==> src/rtl/rect_sum_responder.sv <==
// Rectangle-sum responder: reads up to four integral-image corners and returns
// D - B - C + A (modulo 2**SUM_WIDTH) for an inclusive rectangle query.
module rect_sum_responder #(
   parameter int SUM_WIDTH  = 24,
   parameter int IMG_WIDTH  = 160,
   parameter int IMG_HEIGHT = 120,
   parameter int ADDR_WIDTH = 15
) (
   input  logic                  clk,
   input  logic                  rst_n,
   input  logic [15:0]           query_x1,
   input  logic [15:0]           query_y1,
   input  logic [15:0]           query_x2,
   input  logic [15:0]           query_y2,
   input  logic                  query_valid,
   output logic [SUM_WIDTH-1:0]  rect_sum,
   output logic                  rect_sum_valid,
   output logic                  query_err,
   output logic                  busy,
   output logic                  mem_rd_en,
   output logic [ADDR_WIDTH-1:0] mem_addr,
   input  logic [SUM_WIDTH-1:0]  mem_rdata
);

   // state | meaning
   // IDLE  | waiting for query_valid, coordinates latched on accept
   // CHECK | legality check; issues slot D when legal
   // READ  | issues slots B, C, A (k = 1..3)
   // DRAIN | final two capture edges, then publish the sum
   // RESP  | response held until query_valid is sampled low
   typedef enum logic [2:0] {
      IDLE  = 3'd0,
      CHECK = 3'd1,
      READ  = 3'd2,
      DRAIN = 3'd3,
      RESP  = 3'd4
   } state_t;

   localparam logic [15:0]           IMG_W16 = 16'(IMG_WIDTH);
   localparam logic [15:0]           IMG_H16 = 16'(IMG_HEIGHT);
   localparam logic [ADDR_WIDTH-1:0] IMG_W_A = ADDR_WIDTH'(IMG_WIDTH);

   state_t                state_q, state_d;
   logic [15:0]           x1_q, x1_d, y1_q, y1_d, x2_q, x2_d, y2_q, y2_d;
   logic [1:0]            k_q, k_d;
   logic [SUM_WIDTH-1:0]  acc_q, acc_d;
   logic                  rd_en_q, rd_en_d;
   logic [ADDR_WIDTH-1:0] addr_q, addr_d;
   logic                  iss_sub_q, iss_sub_d;
   logic                  cap_vld_q, cap_vld_d;
   logic                  cap_sub_q, cap_sub_d;
   logic [SUM_WIDTH-1:0]  sum_q, sum_d;
   logic                  sum_vld_q, sum_vld_d;
   logic                  err_q, err_d;

   logic [1:0]            slot;
   logic                  slot_skip;
   logic                  slot_sub;
   logic [15:0]           slot_x, slot_y;
   logic [ADDR_WIDTH-1:0] slot_addr;
   logic                  illegal;
   logic [SUM_WIDTH-1:0]  acc_nxt;

   // Slot encoding: bit0 selects x1-1 (B, A), bit1 selects y1-1 (C, A).
   always_comb begin
      slot      = (state_q == CHECK) ? 2'd0 : k_q;
      slot_skip = (slot[0] && (x1_q == 16'd0)) || (slot[1] && (y1_q == 16'd0));
      slot_sub  = slot[0] ^ slot[1];
      slot_x    = slot[0] ? (x1_q - 16'd1) : x2_q;
      slot_y    = slot[1] ? (y1_q - 16'd1) : y2_q;
      slot_addr = ADDR_WIDTH'(slot_y) * IMG_W_A + ADDR_WIDTH'(slot_x);
      illegal   = (x2_q < x1_q) || (y2_q < y1_q) || (x2_q >= IMG_W16) || (y2_q >= IMG_H16);
      if (cap_vld_q)
         acc_nxt = cap_sub_q ? (acc_q - mem_rdata) : (acc_q + mem_rdata);
      else
         acc_nxt = acc_q;
   end

   always_comb begin
      state_d   = state_q;
      x1_d      = x1_q;
      y1_d      = y1_q;
      x2_d      = x2_q;
      y2_d      = y2_q;
      k_d       = k_q;
      acc_d     = acc_nxt;
      rd_en_d   = 1'b0;
      addr_d    = addr_q;
      iss_sub_d = 1'b0;
      cap_vld_d = rd_en_q;
      cap_sub_d = iss_sub_q;
      sum_d     = sum_q;
      sum_vld_d = sum_vld_q;
      err_d     = err_q;

      case (state_q)
         IDLE: begin
            if (query_valid) begin
               x1_d    = query_x1;
               y1_d    = query_y1;
               x2_d    = query_x2;
               y2_d    = query_y2;
               state_d = CHECK;
            end
         end
         CHECK: begin
            if (illegal) begin
               sum_d     = '0;
               err_d     = 1'b1;
               sum_vld_d = 1'b1;
               state_d   = RESP;
            end else begin
               acc_d     = '0;
               rd_en_d   = 1'b1;
               addr_d    = slot_addr;
               iss_sub_d = 1'b0;
               k_d       = 2'd1;
               state_d   = READ;
            end
         end
         READ: begin
            rd_en_d   = !slot_skip;
            iss_sub_d = slot_sub && !slot_skip;
            if (!slot_skip)
               addr_d = slot_addr;
            if (k_q == 2'd3) begin
               k_d     = 2'd0;
               state_d = DRAIN;
            end else begin
               k_d = k_q + 2'd1;
            end
         end
         DRAIN: begin
            if (k_q == 2'd1) begin
               sum_d     = acc_nxt;
               sum_vld_d = 1'b1;
               err_d     = 1'b0;
               k_d       = 2'd0;
               state_d   = RESP;
            end else begin
               k_d = k_q + 2'd1;
            end
         end
         RESP: begin
            if (!query_valid) begin
               sum_vld_d = 1'b0;
               err_d     = 1'b0;
               state_d   = IDLE;
            end
         end
         default: state_d = IDLE;
      endcase
   end

   always_ff @(posedge clk or negedge rst_n) begin
      if (!rst_n) begin
         state_q   <= IDLE;
         x1_q      <= '0;
         y1_q      <= '0;
         x2_q      <= '0;
         y2_q      <= '0;
         k_q       <= '0;
         acc_q     <= '0;
         rd_en_q   <= 1'b0;
         addr_q    <= '0;
         iss_sub_q <= 1'b0;
         cap_vld_q <= 1'b0;
         cap_sub_q <= 1'b0;
         sum_q     <= '0;
         sum_vld_q <= 1'b0;
         err_q     <= 1'b0;
      end else begin
         state_q   <= state_d;
         x1_q      <= x1_d;
         y1_q      <= y1_d;
         x2_q      <= x2_d;
         y2_q      <= y2_d;
         k_q       <= k_d;
         acc_q     <= acc_d;
         rd_en_q   <= rd_en_d;
         addr_q    <= addr_d;
         iss_sub_q <= iss_sub_d;
         cap_vld_q <= cap_vld_d;
         cap_sub_q <= cap_sub_d;
         sum_q     <= sum_d;
         sum_vld_q <= sum_vld_d;
         err_q     <= err_d;
      end
   end

   assign rect_sum       = sum_q;
   assign rect_sum_valid = sum_vld_q;
   assign query_err      = err_q;
   assign busy           = (state_q != IDLE);
   assign mem_rd_en      = rd_en_q;
   assign mem_addr       = addr_q;

endmodule

==> config.mk <==
export PLATFORM = asap7
export DESIGN_NAME = rect_sum_responder
export DESIGN_NICKNAME = d
export VERILOG_FILES = /design/src/rtl/rect_sum_responder.sv
export SDC_FILE = /design/constraint.sdc
export NUM_CORES = 1
export LEC_CHECK = 0
export BUFFER_PORTS_ARGS = -buffer_cell BUFx2_ASAP7_75t_R
export CORE_UTILIZATION = 45
export CORNER = BC
export DETAILED_ROUTE_END_ITERATION = 16
export PLACE_DENSITY = 0.68
export SYNTH_ARGS = -nofsm -noshare
export SYNTH_HDL_FRONTEND = slang
export SYNTH_SLANG_ARGS = --single-unit
==> constraint.sdc <==
# times in ps, capacitances in fF
create_clock -name clk -period 510 [get_ports clk]
set_input_delay 25.5 -clock clk [delete_from_list [all_inputs] [get_ports clk]]
set_output_delay 25.5 -clock clk [all_outputs]
set_load 1 [all_outputs]
==> impl_metrics.py, run 1 <==
metrics = {
    "flow_run": {
        "drv_cap": 0,
    },
    "detailed_routing": {
        "drt-m2-wl_um": 1345,
        "drt_first_pass_iters": 4,
        "wl_um": 3482,
        "dr_wl_m4_um": 311,
        "ant_nets": 0,
        "viasPerCell": 7.104,
        "vias": 12290,
        "wl_m3_um": 1743,
        "drtIter0Drc": 327,
        "avgRoutedWirePerCell_um": 2.013,
        "drc": 0,
    },
    "yosys": {
        "synth.area.top_cells": "DFFASRHQNx1, XNOR2x2, AO21x1",
        "synth_warnings": 1,
        "synth_xor_area_share_pct": 11.92,
        "yosysMostFrequentCell": "DFFASRHQNx1",
        "synth_ff_type": "DFFASRHQNx1",
        "synth_top_area_share_pct": 33.69,
        "ys_ff_latch": 138,
        "netlist.top_cell.by_area": "DFFASRHQNx1",
        "synthAdderAreaFrac_pct": 2.648,
        "synth_compound_area_share_pct": 22.91,
        "netlist_instances": 1148,
        "ys_seq_area_share_pct": 33.69,
        "ys_top_cells_by_count": "DFFASRHQNx1, AO21x1, INVx1",
        "yosysUniqueCellTypes": 47,
        "synth-simple-area-share_pct": 22.69,
        "postSynthAreaPerCell_um2": 0.1352,
        "synthesis.area_um2": 155.3,
        "async_flop_share_pct": 100.0,
        "synth_comb_area_leader": "compound AO/OA/AOI/OAI gates",
    },
    "placed_design": {
        "io_buffer_count": 133,
        "hpwl_um": 2506,
        "place.gp.congestion": 0.5596,
        "dpl.cell_count": 1502,
        "pre_cts_ws_ps": 69.45,
    },
    "clock_tree": {
        "cts_buffers": 17,
        "cts.clk_slew.worst_paths_ps": 13,
        "clock_path_buffers": 2,
        "cts_root_buffer": "BUFx4",
        "clkLatencyLatePin_ps": 66,
        "cts-resized-gates": 0,
        "clkSinkCount": 138,
        "h-tree-depth": 4,
        "cts_tree": "built",
    },
    "hold_path": {
        "hold_class": "in -> reg",
        "holdPathStages": 4,
        "holdPathEnd": "state_q[2]$_DFFE_PN0P_",
        "hp-start": "query_valid",
    },
    "sta": {
        "finalHoldViolCount": 0,
        "maxSlewHeadroom_pct": -13.05,
        "drv_slew": 69,
        "fmax_ghz": 2.223,
        "worstMarginPinSlew_ps": 361.8,
        "timing.final.ws_setup_ps": 60.15,
        "grt_setup_unrepaired": "no",
        "fin_crit_ps": 449.9,
        "finClkSkew_ps": 5.422,
        "post-route-period-util_pct": 88.21,
        "setup_viol": 0,
        "fin_tns_setup_ps": 0,
    },
    "power_and_ir_drop": {
        "pwr-share-comb_pct": 57.7,
        "switching_share_pct": 39.58,
        "p_int_mw": 1.496,
        "seq_power_share_pct": 25.6,
        "peakVddDrop_uv": 4329,
        "power_switching_mw": 0.9799,
        "power_leakage_nw": 108.4,
        "powerDensity_mw_per_mm2": 12930,
        "p_clk_share_pct": 16.7,
    },
    "floorplan": {
        "die_width_um": 20.57,
        "core_um2": 340.1,
        "rows": 68,
        "ios": 134,
        "die_area_um2": 423.3,
        "dieHeight_um": 20.57,
        "start_util_pct": 45.66,
    },
    "cells_and_area": {
        "diodes": 0,
        "final_cells": 1730,
        "nFillCells": 1803,
        "drive_gt1_share_pct": 43.29,
        "area_delta_synth_final_pct": 23.29,
        "fin_nets": 1678,
    },
    "critical_path": {
        "critPathKind": "reg -> reg",
        "r2r_cells": 17,
        "end_kind": "flop",
        "crit_fanout": 20,
        "startpoint_type": "flop",
        "slowest_stage": "DFFASRHQNx1",
        "worst_ep_arrival_time_ps": 507,
        "max_stage_delay_ps": 48,
        "path_cells": "BUFx3, OA21x2, XOR2x2, OR3x1, OA21x2, INVx1, FAx1, OR2x2, OA31x2, MAJx2, AOI211x1, OA31x2, AOI221x1, OAI21x1, XNOR2x2, OR3x1, AO32x1",
        "required_ps": 567,
        "timing.rr.start": "cap_sub_q$_DFF_PN0_",
        "reg2reg_slack_ps": 60,
        "r2r_end": "rect_sum[18]$_DFFE_PN0P_",
    },
    "global_routing": {
        "overflow": 0,
        "grt_max_degree": 129,
        "grt_pass1_vias": 11090,
        "grt_pass1_wl_um": 5526,
        "grt_usage_pct": 10.02,
    },
    "run_status": {
        "status": "finished, violations left",
        "failed_checks": "slew limit",
    },
}
-- registers in the layout, summed over array words and instances (netlist names) --
signal and count:
acc_q 24, rect_sum 24, x1_q 16, x2_q 16
y1_q 16, y2_q 16, mem_addr 15, state_q 3
k_q 2, cap_sub_d 1, cap_sub_q 1, cap_vld_q 1
mem_rd_en 1, query_err 1, rect_sum_valid 1
-- layout make-up --
class                           count  area [um^2]  share of cell area (%)
Clock buffer                       19        3.616                   1.889
Clock inverter                     13        2.362                   1.234
Inverter                          114        4.986                   2.605
Multi-Input combinational cell    836        93.47                   48.83
Sequential cell                   138        52.31                   27.33
Tap cell                          136        3.966                   2.072
Tie cell                          138        6.036                   3.153
Timing Repair Buffer              336        24.67                   12.89
-- cell families (layout without fill, tap and decap cells) --
kind of cell / count (synthesis) / in the layout
flip-flops: 138 / 138
AND/OR/NAND/NOR: 382 / 382
other: 1 / 138
buffers and inverters: 173 / 482
adder cells (fa/ha/maj): 28 / 28
XOR/XNOR: 115 / 115
AO/OA/AOI/OAI: 311 / 311
-- layout by cell type (no fill, tap or decap), types with 8 or more instances in the layout --
| cell | Yosys | routed |
|---|---|---|
| DFFASRHQNx1 | 138 | 138 |
| AO32x1 | 24 | 24 |
| BUFx2 | 53 | 329 |
| OA211x2 | 26 | 26 |
| OR3x1 | 36 | 36 |
| AOI21x1 | 22 | 22 |
| AND3x1 | 39 | 39 |
| MAJx2 | 22 | 22 |
| INVx1 | 114 | 114 |
| AND2x2 | 68 | 67 |
| OR2x2 | 28 | 28 |
| AOI211x1 | 8 | 8 |
| OR4x1 | 17 | 17 |
| XOR2x2 | 34 | 34 |
| OAI22x1 | 9 | 9 |
| NOR2x1 | 95 | 95 |
| XNOR2x2 | 77 | 77 |
| NAND3x1 | 9 | 9 |
| BUFx10 | 0 | 16 |
| NAND2x1 | 56 | 56 |
| TIEHIx1 | 1 | 138 |
| AND4x1 | 16 | 16 |
| AO22x1 | 12 | 12 |
| AO21x1 | 120 | 120 |
| OAI21x1 | 16 | 16 |
| OA21x2 | 39 | 39 |
-- worst max-delay path by stage --
stage	start	end	slack, ps
floorplan	state_q[1]$_DFFE_PN0P_	mem_addr[13]$_DFFE_PN0P_	88
global placement	cap_sub_q$_DFF_PN0_	rect_sum[18]$_DFFE_PN0P_	74
detailed placement	cap_sub_q$_DFF_PN0_	rect_sum[18]$_DFFE_PN0P_	69
CTS	cap_sub_q$_DFF_PN0_	rect_sum[18]$_DFFE_PN0P_	62
global route	cap_sub_q$_DFF_PN0_	rect_sum[18]$_DFFE_PN0P_	48
finish	cap_sub_q$_DFF_PN0_	rect_sum[18]$_DFFE_PN0P_	60
-- power by group through the flow --
stage / Clock (mW) / Sequential [mW] / Combinational (mW)
2_1_floorplan: 0 / 0.583 / 1.21
3_3_place_gp: 0 / 0.640 / 1.27
3_5_place_dp: 0 / 0.639 / 1.28
4_1_cts: 0.414 / 0.632 / 1.41
5_1_grt: 0.430 / 0.643 / 1.48
6_report: 0.413 / 0.635 / 1.43
-- layer usage --
layer	GRT usage, %	up-vias	part of all wire, %
M1	-	4672	-
M2	23.64	6856	39
M3	20.32	678	50
M4	2.677	84	8.9
M5	2.164	0	2.4
M6	0	0	0
M7	0	-	0
-- through the flow --
step           hold slack [ps]  utilization [%]  area [um^2]  total power, mW
6_report                 4.247            56.29        191.4            2.476
3_3_place_gp             31.47            50.33        171.2            1.912
4_1_cts                 0.8396            56.29        191.4            2.460
3_5_place_dp             31.26            50.33        171.2            1.921
5_1_grt                  1.712            56.29        191.4            2.553
2_1_floorplan            8.597                -        161.3            1.794
-- worst max-delay path, delay by kind of cell (launching register included) --
family          cells  cell delay, ps
xor+xnor            2              54
flops               1              48
compound gates      8             185
buf+inv             2              41
simple gates        3              65
fa+ha+maj           2              43
-- what timing repair did --
action,in CTS,in global routing
hold endpoints to repair,130,0
setup buffers,0,0
hold buffers,196,0
No activity file was read; power rests on OpenSTA's default activity.
==> run 2: changes to the inputs <==
- CORE_MARGIN: not set -> 0.75
- SKIP_CTS_REPAIR_TIMING: not set -> 1
==> impl_metrics.py, run 2 (synthesis results as in run 1) <==
metrics = {
    "run_status": {
        "status": "finished, final reports clean",
    },
    "critical_path": {
        "max_stage_delay_ps": 49,
        "required_ps": 567,
        "startpoint_type": "flop",
        "critPathKind": "reg -> reg",
        "slowest_stage": "DFFASRHQNx1",
        "end_kind": "flop",
        "worst_ep_arrival_time_ps": 501,
        "path_cells": "BUFx3, OA21x2, XOR2x2, OR3x1, OA21x2, INVx1, FAx1, OR2x2, OA31x2, MAJx2, AOI211x1, OA31x2, AOI221x1, OAI21x1, XNOR2x2, OR3x1, AO32x1",
        "crit_fanout": 16,
    },
    "detailed_routing": {
        "drc": 0,
        "drtIter0Drc": 226,
        "wl_um": 3388,
        "vias": 12230,
        "viasPerCell": 7.065,
        "avgRoutedWirePerCell_um": 1.957,
        "ant_nets": 0,
        "drt_first_pass_iters": 4,
    },
    "floorplan": {
        "core_um2": 340.1,
        "rows": 68,
        "start_util_pct": 45.66,
        "die_width_um": 20.07,
        "dieHeight_um": 20.07,
        "ios": 134,
        "die_area_um2": 403.0,
    },
    "placed_design": {
        "place.gp.congestion": 0.5520,
        "io_buffer_count": 133,
        "hpwl_um": 2464,
        "place_area_um2": 171.3,
        "dpl.cell_count": 1503,
    },
    "flow_run": {
        "drv_cap": 0,
    },
    "cells_and_area": {
        "final_cells": 1731,
        "drive_gt1_share_pct": 43.32,
        "fin_nets": 1679,
        "diodes": 0,
        "final_common_cell": "BUFx2",
        "area_delta_synth_final_pct": 23.02,
        "final_cell_mix": "BUFx2, DFFASRHQNx1, TIEHIx1",
        "nFillCells": 1726,
        "finalInstanceArea_um2": 191.0,
    },
    "clock_tree": {
        "clkLatencyLatePin_ps": 66,
        "cts_root_buffer": "BUFx4",
        "cts_tree": "built",
        "h-tree-depth": 4,
        "cts.clk_slew.worst_paths_ps": 15,
        "clkSinkCount": 138,
        "clock_path_buffers": 2,
        "cts_buffers": 17,
    },
    "hold_path": {
        "hold_class": "in -> async",
    },
    "global_routing": {
        "grt_pass1_vias": 10198,
        "grt_max_degree": 72,
        "overflow": 0,
        "grt_usage_pct": 9.728,
        "grt_pass1_wl_um": 5080,
    },
    "sta": {
        "fmax_ghz": 2.250,
        "drv_slew": 0,
        "hold-worst-slack_ps": 0.9571,
        "fin_crit_ps": 444.4,
        "post-route-period-util_pct": 87.14,
        "finalHoldViolCount": 0,
        "setup_viol": 0,
        "fin_tns_setup_ps": 0,
        "grt_setup_unrepaired": "no",
        "finClkSkew_ps": 6.034,
        "worstMarginPinSlew_ps": 194.7,
        "maxSlewHeadroom_pct": 39.15,
    },
    "power_and_ir_drop": {
        "total_power_mw": 2.460,
        "powerDensity_mw_per_mm2": 12880,
        "power_leakage_nw": 108.6,
        "peakVddDrop_uv": 4720,
    },
}
## run 2: cell count changes in the layout (fill, tap and decap cells not counted)
cell / change
BUFx2: -1
BUFx6f: +1
BUFx8: +1
CKINVDCx5p33: -2
CKINVDCx6p67: -1
INVx3: -1
INVx4: +1
INVx5: +3
## run 2: area by class of cell
class	count	area, um^2	area share, %
tie cells	138	6.036	3.160
flip-flops and latches	138	52.31	27.39
clock inverters	13	1.691	0.8855
well taps	136	3.966	2.076
inverters	114	4.986	2.611
repair buffers	337	24.82	12.99
clock buffers	19	3.718	1.947
multi-input cells	836	93.47	48.94
## run 2: power breakdown
group	internal (mW)	switching (mW)	total (mW)
clock	0.221	0.192	0.414
combinational	0.808	0.605	1.41
sequential	0.460	0.173	0.634
total	1.49	0.970	2.46
## run 2: worst max-delay path: cells and delay by family, from the launching register on
kind / cells / cell delay, ps
buffers and inverters: 2 / 38
AO/OA/AOI/OAI: 8 / 184
adder cells (fa/ha/maj): 2 / 42
XOR/XNOR: 2 / 54
flip-flops: 1 / 49
AND/OR/NAND/NOR: 3 / 64
## run 2: metal layers
layer	vias up	global-route usage (%)	wire (um)
M7	-	0	0
M6	0	0	0
M5	0	2.465	79
M4	97	2.414	293
M3	732	18.68	1676
M2	6727	24.14	1338
M1	4674	-	-
## run 2: worst paths after layout
path / from / end / slack [ps] / cells after the start
max: cap_sub_q$_DFF_PN0_ / rect_sum[18]$_DFFE_PN0P_ / 66 / 17
min: rst_n / rect_sum[0]$_DFFE_PN0P_ / 1 / 3
max reg2reg: cap_sub_q$_DFF_PN0_ / rect_sum[18]$_DFFE_PN0P_ / 66 / 17
min reg2reg: cap_sub_d$_DFF_PN0_ / cap_sub_q$_DFF_PN0_ / 28 / 1
max in group asynchronous: rst_n / y2_q[0]$_DFFE_PN0P_ / 392 / 4
min in group clk: query_valid / state_q[0]$_DFFE_PN0P_ / 6 / 4
## run 2: stage by stage
step	setup slack, ps	utilization (%)
after global placement	78.18	50.37
after CTS	68.69	51.96
final	65.60	56.17
after global routing	50.32	56.17
after detailed placement	75.51	50.37
after floorplan	87.77	-
==> run 3: changes to the inputs <==
- BUFFER_PORTS_ARGS: -buffer_cell BUFx2_ASAP7_75t_R -> -buffer_cell BUFx4_ASAP7_75t_R
- MAX_ROUTING_LAYER: not set -> M5
==> impl_metrics.py, run 3 (synthesis results as in run 1) <==
metrics = {
    "critical_path": {
        "critPathKind": "reg -> reg",
        "crit_fanout": 18,
        "end_kind": "flop",
        "slowest_stage": "DFFASRHQNx1",
        "required_ps": 567,
        "max_stage_delay_ps": 48,
        "timing.rr.start": "cap_sub_q$_DFF_PN0_",
        "startpoint_type": "flop",
        "path_cells": "BUFx3, OA21x2, XOR2x2, OR3x1, OA21x2, INVx1, FAx1, OR2x2, OA31x2, MAJx2, AOI211x1, OA31x2, AOI221x1, OAI21x1, XNOR2x2, OR3x1, AO32x1",
        "r2r_cells": 17,
        "r2r_end": "rect_sum[18]$_DFFE_PN0P_",
        "worst_ep_arrival_time_ps": 501,
        "reg2reg_slack_ps": 66,
    },
    "power_and_ir_drop": {
        "peakVddDrop_uv": 5070,
        "p_clk_share_pct": 16.9,
        "power_switching_mw": 0.9750,
        "seq_power_share_pct": 25.6,
        "p_int_mw": 1.496,
        "power_leakage_nw": 113.1,
        "powerDensity_mw_per_mm2": 12710,
        "switching_share_pct": 39.46,
        "pwr-share-comb_pct": 57.5,
    },
    "sta": {
        "worstMarginPinSlew_ps": 362.5,
        "fin_tns_setup_ps": 0,
        "fin_crit_ps": 444.0,
        "post-route-period-util_pct": 87.06,
        "setup_viol": 0,
        "fmax_ghz": 2.252,
        "drv_slew": 57,
        "hold-worst-slack_ps": 2.907,
        "maxSlewHeadroom_pct": -13.28,
        "grt_setup_unrepaired": "no",
        "finalHoldViolCount": 0,
        "finClkSkew_ps": 5.023,
        "timing.final.ws_setup_ps": 65.97,
    },
    "clock_tree": {
        "cts.clk_slew.worst_paths_ps": 13,
        "clkSinkCount": 138,
        "clkLatencyLatePin_ps": 65,
        "cts_buffers": 17,
        "clock_path_buffers": 2,
        "h-tree-depth": 4,
        "cts_tree": "built",
        "cts_root_buffer": "BUFx4",
    },
    "floorplan": {
        "ios": 134,
        "start_util_pct": 45.66,
        "die_area_um2": 403.0,
        "core_um2": 340.1,
        "dieHeight_um": 20.07,
        "rows": 68,
        "die_width_um": 20.07,
    },
    "cells_and_area": {
        "fin_nets": 1665,
        "final_cell_mix": "BUFx2, DFFASRHQNx1, TIEHIx1",
        "final_cells": 1717,
        "drive_gt1_share_pct": 42.82,
        "final_common_cell": "BUFx2",
        "area_delta_synth_final_pct": 25.25,
        "fin_util_pct": 57.19,
        "diodes": 0,
    },
    "global_routing": {
        "grt_usage_pct": 12.71,
        "overflow": 0,
        "grt_pass1_wl_um": 5102,
        "grt_max_degree": 120,
        "grt_pass1_vias": 10100,
    },
    "detailed_routing": {
        "drc": 0,
        "avgRoutedWirePerCell_um": 1.986,
        "vias": 12059,
        "drtIter0Drc": 293,
        "wl_um": 3410,
        "drt_first_pass_iters": 4,
        "ant_nets": 0,
        "viasPerCell": 7.023,
    },
    "run_status": {
        "failed_checks": "slew limit",
        "status": "finished, violations left",
    },
    "flow_run": {
        "drv_cap": 0,
    },
    "placed_design": {
        "pre_cts_ws_ps": 72.19,
        "hpwl_um": 2466,
        "place.gp.congestion": 0.6122,
        "dpl.cell_count": 1503,
        "io_buffer_count": 133,
    },
    "hold_path": {
        "hold_class": "in -> async",
    },
}
## run 3: layer usage
layer  vias to the layer above  wire [um]  global-route usage, %
M1                        4646          -                      -
M7                           -          0                      -
M3                         654       1702                  18.78
M2                        6678       1348                  24.36
M6                           0          0                      -
M4                          81        283                  2.299
M5                           0         75                  2.385
## run 3: critical path: cells and delay by family, from the launching register on
family | cells | cell delay (ps)
AOI/OAI and AO/OA | 8 | 185
and+or+nand+nor | 3 | 64
DFF | 1 | 48
xor gates and xnor gates | 2 | 53
adders and majority gates | 2 | 42
buffers and inverters | 2 | 39
## run 3: how the worst max path moves through the flow
| stage | endpoint | depth (start not counted) | slack [ps] | startpoint |
|---|---|---|---|---|
| global route | rect_sum[18]$_DFFE_PN0P_ | 17 | 50 | cap_sub_q$_DFF_PN0_ |
| global placement | rect_sum[18]$_DFFE_PN0P_ | 17 | 76 | cap_sub_q$_DFF_PN0_ |
| finish | rect_sum[18]$_DFFE_PN0P_ | 17 | 66 | cap_sub_q$_DFF_PN0_ |
| CTS | rect_sum[18]$_DFFE_PN0P_ | 17 | 67 | cap_sub_q$_DFF_PN0_ |
| floorplan | mem_addr[13]$_DFFE_PN0P_ | 17 | 88 | state_q[1]$_DFFE_PN0P_ |
| detailed placement | rect_sum[18]$_DFFE_PN0P_ | 17 | 72 | cap_sub_q$_DFF_PN0_ |
## run 3: final cells by class
cell class              count  area (um^2)
clock buffers              19        3.718
clock inverters            13        1.939
fillers                  1734        145.6
inverters                 114        4.986
multi-input cells         836        93.47
flip-flops and latches    138        52.31
well taps                 136        3.966
tie cells                 138        6.036
repair buffers            323        28.04
## run 3: power groups by stage
stage	registers, mW	logic [mW]	clock network, mW
2_1_floorplan	0.583	1.21	0
5_1_grt	0.643	1.48	0.436
4_1_cts	0.632	1.30	0.420
3_3_place_gp	0.640	1.29	0
3_5_place_dp	0.639	1.30	0
6_report	0.633	1.42	0.417
## run 3: stage by stage
step                instance area [um^2]  total power [mW]
finish                             194.5             2.471
global route                       194.5             2.557
CTS                                180.7             2.357
detailed placement                 175.0             1.941
global placement                   175.0             1.933
floorplan                          161.3             1.794
